`src/rtl/chu_stepper.sv`:
```
// Step/direction pulse generator on one FPro MMIO slot: evenly spaced step pulses,
// signed position tracking, busy/remaining/overrun status readback.
module chu_stepper #(
   parameter int unsigned W         = 24,
   parameter int unsigned PULSE_W   = 100,
   parameter int unsigned SETUP_CYC = 50
) (
   input  logic        clk,
   input  logic        reset,
   input  logic        cs,
   input  logic        read,
   input  logic        write,
   input  logic [4:0]  addr,
   output logic [31:0] rd_data,
   input  logic [31:0] wr_data,
   output logic        step,
   output logic        dir,
   output logic        en
);

   localparam logic [W-1:0] MinPer    = W'(PULSE_W + 1);
   localparam logic [W-1:0] HighLast  = W'(PULSE_W - 1);
   localparam logic [W-1:0] SetupLast = W'(SETUP_CYC);

   typedef enum logic [1:0] {StIdle, StSetup, StHigh, StLow} state_e;

   state_e        state_q, state_d;
   logic          en_q, en_d;
   logic          dir_q, dir_d;
   logic          ovr_q, ovr_d;
   logic          stop_pend_q, stop_pend_d;
   logic [W-1:0]  rem_q, rem_d;
   logic [W-1:0]  cnt_q, cnt_d;
   logic [W-1:0]  per_q, per_d;
   logic [W-1:0]  period_q, period_d;
   logic [31:0]   pos_q, pos_d;

   logic          wr_en;
   logic          ctrl_wr, period_wr, move_wr, stop_wr, clr_wr;
   logic          busy, stop_req, gap_done, finish, accept_win, move_ok, enter_high;
   logic [W-1:0]  move_cnt;

   // read strobe has no side effects; upper write bits are reserved
   logic          unused_in;
   assign unused_in = read ^ (^wr_data[30:W]);

   assign wr_en     = cs & write;
   assign ctrl_wr   = wr_en && (addr == 5'd0);
   assign period_wr = wr_en && (addr == 5'd1);
   assign move_wr   = wr_en && (addr == 5'd2);
   assign stop_wr   = wr_en && (addr == 5'd3);
   assign clr_wr    = wr_en && (addr == 5'd4);
   assign move_cnt  = wr_data[W-1:0];

   assign busy     = (state_q != StIdle);
   // Dropping enable mid-move is treated as a STOP
   assign stop_req = stop_wr | (ctrl_wr & ~wr_data[0] & busy);
   assign gap_done = (state_q == StLow) && (cnt_q == per_q - W'(1));
   assign finish   = gap_done && ((rem_q == '0) || stop_pend_q || stop_req);
   // The edge that ends a move also accepts a new MOVE
   assign accept_win = !busy || finish;
   assign move_ok    = move_wr && accept_win && en_q && (move_cnt != '0);

   always_comb begin
      state_d     = state_q;
      en_d        = en_q;
      dir_d       = dir_q;
      ovr_d       = ovr_q;
      stop_pend_d = stop_pend_q;
      rem_d       = rem_q;
      cnt_d       = cnt_q;
      per_d       = per_q;
      period_d    = period_q;
      pos_d       = pos_q;
      enter_high  = 1'b0;

      case (state_q)
         StSetup: begin
            if (stop_req) begin
               state_d = StIdle;
            end else if (cnt_q == SetupLast) begin
               state_d    = StHigh;
               enter_high = 1'b1;
            end else begin
               cnt_d = cnt_q + W'(1);
            end
         end
         StHigh: begin
            cnt_d = cnt_q + W'(1);
            if (cnt_q == HighLast) begin
               state_d = StLow;
            end
         end
         StLow: begin
            cnt_d = cnt_q + W'(1);
            if (finish) begin
               state_d = StIdle;
            end else if (gap_done) begin
               state_d    = StHigh;
               enter_high = 1'b1;
            end
         end
         default: ;
      endcase

      if (move_ok) begin
         state_d = StSetup;
         cnt_d   = '0;
         rem_d   = move_cnt;
         dir_d   = wr_data[31];
      end

      if (enter_high) begin
         cnt_d = '0;
         rem_d = rem_q - W'(1);
         per_d = (period_q > MinPer) ? period_q : MinPer;
         pos_d = dir_q ? pos_q - 32'd1 : pos_q + 32'd1;
      end

      if (stop_req) begin
         rem_d = '0;
      end

      if ((state_d == StIdle) || move_ok) begin
         stop_pend_d = 1'b0;
      end else if (stop_req) begin
         stop_pend_d = 1'b1;
      end

      if (stop_req) begin
         ovr_d = 1'b0;
      end else if (move_wr && !accept_win) begin
         ovr_d = 1'b1;
      end

      if (ctrl_wr) begin
         en_d = wr_data[0];
      end
      if (period_wr) begin
         period_d = wr_data[W-1:0];
      end
      // A coincident clear beats the step's position update
      if (clr_wr) begin
         pos_d = '0;
      end
   end

   always_ff @(posedge clk or negedge reset) begin
      if (!reset) begin
         state_q     <= StIdle;
         en_q        <= 1'b0;
         dir_q       <= 1'b0;
         ovr_q       <= 1'b0;
         stop_pend_q <= 1'b0;
         rem_q       <= '0;
         cnt_q       <= '0;
         per_q       <= '0;
         period_q    <= '0;
         pos_q       <= '0;
      end else begin
         state_q     <= state_d;
         en_q        <= en_d;
         dir_q       <= dir_d;
         ovr_q       <= ovr_d;
         stop_pend_q <= stop_pend_d;
         rem_q       <= rem_d;
         cnt_q       <= cnt_d;
         per_q       <= per_d;
         period_q    <= period_d;
         pos_q       <= pos_d;
      end
   end

   always_comb begin
      rd_data = '0;
      case (addr)
         5'd0: begin
            rd_data[W-1:0] = rem_q;
            rd_data[30]    = ovr_q;
            rd_data[31]    = busy;
         end
         5'd1:    rd_data = pos_q;
         5'd2:    rd_data[W-1:0] = period_q;
         default: ;
      endcase
   end

   assign step = (state_q == StHigh);
   assign dir  = dir_q;
   assign en   = en_q;

endmodule

```
`config.mk`:
```
export PLATFORM = ihp-sg13g2
export DESIGN_NAME = chu_stepper
export DESIGN_NICKNAME = d
export VERILOG_FILES = /design/src/rtl/chu_stepper.sv
export SDC_FILE = /design/constraint.sdc
export NUM_CORES = 1
export LEC_CHECK = 0
export ABC_AREA = 1
export BUFFER_PORTS_ARGS = -buffer_cell sg13g2_buf_2
export CORE_MARGIN = 20
export CORE_UTILIZATION = 55
export DETAILED_ROUTE_END_ITERATION = 12
export GPL_ROUTABILITY_DRIVEN = 0
export PLACE_DENSITY = 0.74
export SYNTH_ARGS = -nofsm -noshare
export SYNTH_HDL_FRONTEND = slang
export SYNTH_SLANG_ARGS = --single-unit
```
`constraint.sdc`:
```
create_clock -name clk -period 2.65 [get_ports clk]
set_input_delay 0.1325 -clock clk [delete_from_list [all_inputs] [get_ports clk]]
set_output_delay 0.1325 -clock clk [all_outputs]
set_load 0.02 [all_outputs]
```
# After elaboration in Yosys (flattened, before gate mapping)
# Index checks and enable logic that the tools add are counted.
# classes
add_sub_neg	5
magnitude_cmp	1
muxes	31
eq_ne	12
n_reduce_logical	29
n_bitwise	5
# ops
op	count
24-bit 2-to-1 mux	8
32-bit 2-to-1 mux	3
24-bit one-hot mux with 3 select lines	1
24-bit one-hot mux with 2 select lines	1
24-bit by 1-bit subtractor with 24-bit output, second input constant	2
32-bit by 1-bit adder with 32-bit output, second input constant	1
32-bit by 1-bit subtractor with 32-bit output, second input constant	1
24-bit by 1-bit adder with 24-bit output, second input constant	1
24-bit == test	1
24-bit by 6-bit == test with 1-bit output, second input constant	1
24-bit by 7-bit == test with 1-bit output, second input constant	1
24-bit by 7-bit > comparator with 1-bit output, second input constant	1
24-bit logical NOT	1
24-bit nonzero test	1
2-bit 2-to-1 mux	6
1-bit logical AND	11
5-bit by 2-bit == test with 1-bit output, second input constant	2
1-bit 2-to-1 mux	8
4-bit != test, second input constant	2
2-bit nonzero test	4
6-bit 2-to-1 mux	1
2-bit one-hot mux with 3 select lines	1
5-bit by 1-bit == test with 1-bit output, second input constant	1
5-bit by 3-bit == test with 1-bit output, second input constant	1
other kinds (15)	22
# word_totals
register_bits	134
wordCells	93
output_inout_bits	35
in_bits	42

# Longest topological paths before layout
# logic_depth
depth_word	15
depth_mapped	31
mapped_depth_nobuf	30

# Worst setup path after synthesis
# OpenSTA, ideal clock, no wires.
# synth_path
path_type	register to register
start	register rem_q[1]
end	register cnt_q[14]
arrival_time_ps	2419
setup_ps	131
t_required_ps	2519
n_path_buf	3
setup_slack_ps	101
stages_incl_launch_ff	30
period_less_slack_ps	2549
cell_sequence	dfrbpq_1 nor2_2 nand2b_2 nor2_2 nand2b_2 nor2_2 nand2b_2 nor2_2 nand2b_2 nor2_2 nand2_2 nor2_2 nand2b_2 nor2_2 nand2_2 nor2_2 nand2b_2 nor3_2 nand3_1 nor3_2 nand2_1 nand2_1 nand4_1 nand2_2 nand2b_2 buf_8 nand2_2 buf_8 buf_8 nor3_1
# synth_between
elab_chain_len	10
word_cells_on_any_way	16
cone_classes	eq/ne (2); mux (4); reduce/logical (10)
# synth_rtl
item	line	rtl
start, declared	32	logic [W-1:0] rem_q, rem_d;
start signal, assigned	166	rem_q <= rem_d;
24-bit logical NOT (*)	59	assign finish = gap_done && ((rem_q == '0) || stop_pend_q || stop_req);
1-bit logical OR (*) (2 in a row)	59	
1-bit logical AND (*)	59	
branches (longest 6 deep; another with 4-bit != test)	--	
end signal, assigned	167	cnt_q <= cnt_d;
end, declared	33	logic [W-1:0] cnt_q, cnt_d;
# Every way passes the cells marked *.
# A chain may end at the register's enable or synchronous reset.

# Worst setup path after layout
# layout_path
start	register rem_q[0]
end	register rem_q[3]
# layout_between
elab_chain_len	9
word_cells_on_any_way	14
cone_classes	add/sub (1); mux (4); reduce/logical (9)
# layout_rtl
item
branches (longest 9 deep; another with 24-bit by 1-bit subtractor with 24-bit output)
# Parallel ways; which one is timed is not known.

==> impl_results.md <==
* Vias at a little over 10000
* Drc violations at 0
* Final slew viol count at 0
* WHS at 14.0 ps
* Non-filler cells in the finished layout at 1674
* Post-detailed-route count of antenna-violating nets at 0
* Fin area at 22500 µm²
* Clock slew at reported path FFs at 20 ps
* Top-area cell type share of the netlist area at between 30% and 40%
* Clk Tree Root Cell: buf_8
* Post-Synthesis Cell Area at around 17000 µm²
* Cells after synthesis at around 1300
* Clock buffer depth at 3
* Die X at 216 µm
* WP data arrival at 3200 ps
* Hold WC Path Type: primary input to register
* CP max stage cell: dfrbpq_1
* Average size of a mapped cell at 12.7 µm²
* RSZ-0062 raised after global routing: true
* Commonest non-fill, non-tap cells in the layout: nand2_1 (314), buf_1 (176), inv_1 (158)
* Failing checks: max-fanout violations, negative setup slack
* Die footprint at 46800 µm²
* Antenna violations before repair at 0
* Share of cells above drive strength 1 at 20.3%
* Grt ovf at 0
* Leak at 667 nW
* Yosys cell types at 30
* WL Metal2 at about 22000 µm
* Clk sinks at between 100 and 150
* Mapped Nets at 1388
* # IOs at slightly below 80
* Clock skew at 9.19 ps
* Num tapcells at 0
* Final setup viols at 109
* Placed insts at 1520
* Max VDD drop at 8.21 mV
* Power, Total at 6.50 mW
* Crit path required time at 2900 ps
* Crit Path Max Fanout at 8
* Startpoint types: register
* Synth top area cells: dfrbpq_1 (38%), nand2_1 (16%), nand3_1 (6.0%)
* Tot GR Track Use at 11.1%
* Post-DP HPWL at 29600 µm
* Initial DRC count at 779
* First-pass GRT wire length at 61700 µm
* Max Cap Violations at 0
* Dpl cell area at 18600 µm²
* FP Rows at 45
* Final hold violations at 0
* Pre-antenna DRT Iters at 4
* Final worst setup slack at -303 ps
* Synth Register Bits at 134
* Layout area overhead at 31.6%
* CP Class: register to register
* Post-route minimum period at 2950 ps
* CP dominant cell by count: nor2_2
* Final Core Density at approximately three quarters
* Slew @ Worst Pin at ~340 ps
* Yosys top cell by area: dfrbpq_1
* Metal4 wire length at 3460 µm
* Pin count of the biggest net entering global routing at 17
* TritonCTS clock tree: built
* Fmax at 0.339 GHz
* I/O Buffers at 68
* Core Area at 29900 µm²
* CTS buffer count at just under 50
* Post-Route WL at 42900 µm
* Pwr Density at slightly below 300 nW/µm²
* Most common cell after layout, fill and taps aside: nand2_1
* Starting Density at between 50 and 60%
* Synth warn at 1
* H-Tree Depth at 5
* Avg WL per Cell at 25.6 µm
* Max-fanout violation count at 1
* Vias in the first global route at 9388
* Relative slew margins at between 80% and 90%
* Nets at approximately 1700
* # diodes at 0
* Skew-Pair Late Insertion Delay at ~370 ps
* Post-synthesis sequential area ratio at 38.4%
* DR vias/cell at 6.12
* Crit path capture type: register
* Outcome: finished with violations
* Largest stage delay on the critical path at 190 ps
* Final worst-path cycle share at 111%
* Die Y-Extent at 216 µm
* Metal3 Routed Length at 17100 µm
## cell families after synthesis
group / Yosys count / synth area share, %
AO/OA/AOI/OAI: 134 / 7.19
XOR/XNOR: 94 / 7.98
buffers and inverters: 214 / 9.00
flip-flops: 134 / 38.4
multiplexers: 3 / 0.318
AND/OR/NAND/NOR: 767 / 37.1
## repair_timing
item | 4_1_cts | 5_1_grt
setup buffers | 72 | 23
setup endpoints to repair | 87 | 109
endpoints found under the hold margin | 20 | 0
resized for setup | 59 | 150
hold buffers | 17 | 0
pin swaps | 15 | 45
## metrics by stage
stage | TNS, ps | setup slack (ps)
2_1_floorplan | 0 | 101
3_3_place_gp | -392 | -26.5
3_5_place_dp | -5960 | -134
4_1_cts | -2920 | -73.4
5_1_grt | -46170 | -507
6_report | -24250 | -303
## worst max-delay path: cells and delay by family, from the launching register on
kind | cells | cell delay, ps
simple gates | 27 | 2350
buf+inv | 3 | 290
flops | 1 | 190
## where the power goes
part	total, mW	switching, mW	internal, mW
Sequential	3.17	0.164	3.00
Clock	2.56	0.767	1.79
Combinational	0.769	0.420	0.349
Total	6.50	1.35	5.14
## area by class of cell
cell class	count	area, µm²
clock buffers	49	1500
clock inverters	6	32.7
fillers	1271	7380
inverters	153	838
multi-input cells	998	9490
flip-flops and latches	134	6560
repair buffers	334	4080
## per-layer routing
| layer | share of wire, % | vias up | track usage, % |
|---|---|---|---|
| Metal4 | 8.1 | 10 | 0.831 |
| Metal3 | 40 | 520 | 16.6 |
| Metal2 | 52 | 4640 | 28.5 |
| Metal1 | - | 5068 | - |
| Metal5 | 0.093 | - | 0 |
## synthesized netlist by cell type
master    number
xor2_1        37
nor3_1        36
and2_2         1
buf_8         12
nand3b_1       4
a21oi_1       28
nor4_1        13
nor2b_1       33
or2_1          1
mux2_1         3
a221oi_1       1
nor2_2        13
and2_1         6
and3_1         4
xnor2_1       57
nand2b_2       7
dfrbpq_1     134
nand3_1      114
nand2_1      384
buf_4          7
o21ai_1      103
nand2b_1       6
nor3_2         5
a21o_1         2
buf_2          9
nor2_1        89
buf_1         33
nand4_1       39
inv_1        153
nand2_2       12
## sequential cells by signal, summed over array words and instances, names as in the netlist
signal / count
pos_q: 32
per_q: 24
en: 1
rem_q: 24
state_q: 2
dir: 1
stop_pend_q: 1
ovr_q: 1
cnt_q: 24
period_q: 24
## worst paths after layout
kind | startpoint | to | slack (ps) | cells past startpoint
max reg2reg | rem_q[0]$_DFFE_PN0P_ | rem_q[3]$_DFFE_PN0P_ | -300 | 30
max | rem_q[0]$_DFFE_PN0P_ | rem_q[3]$_DFFE_PN0P_ | -300 | 30
min reg2reg | pos_q[31]$_DFFE_PN0P_ | pos_q[31]$_DFFE_PN0P_ | 310 | 2
max in group asynchronous | reset | pos_q[13]$_DFFE_PN0P_ | 1430 | 5
min | wr_data[3] | period_q[3]$_DFFE_PN0P_ | 10 | 3
min in group asynchronous | reset | period_q[17]$_DFFE_PN0P_ | 360 | 2
(Power assumes the default switching activity.)
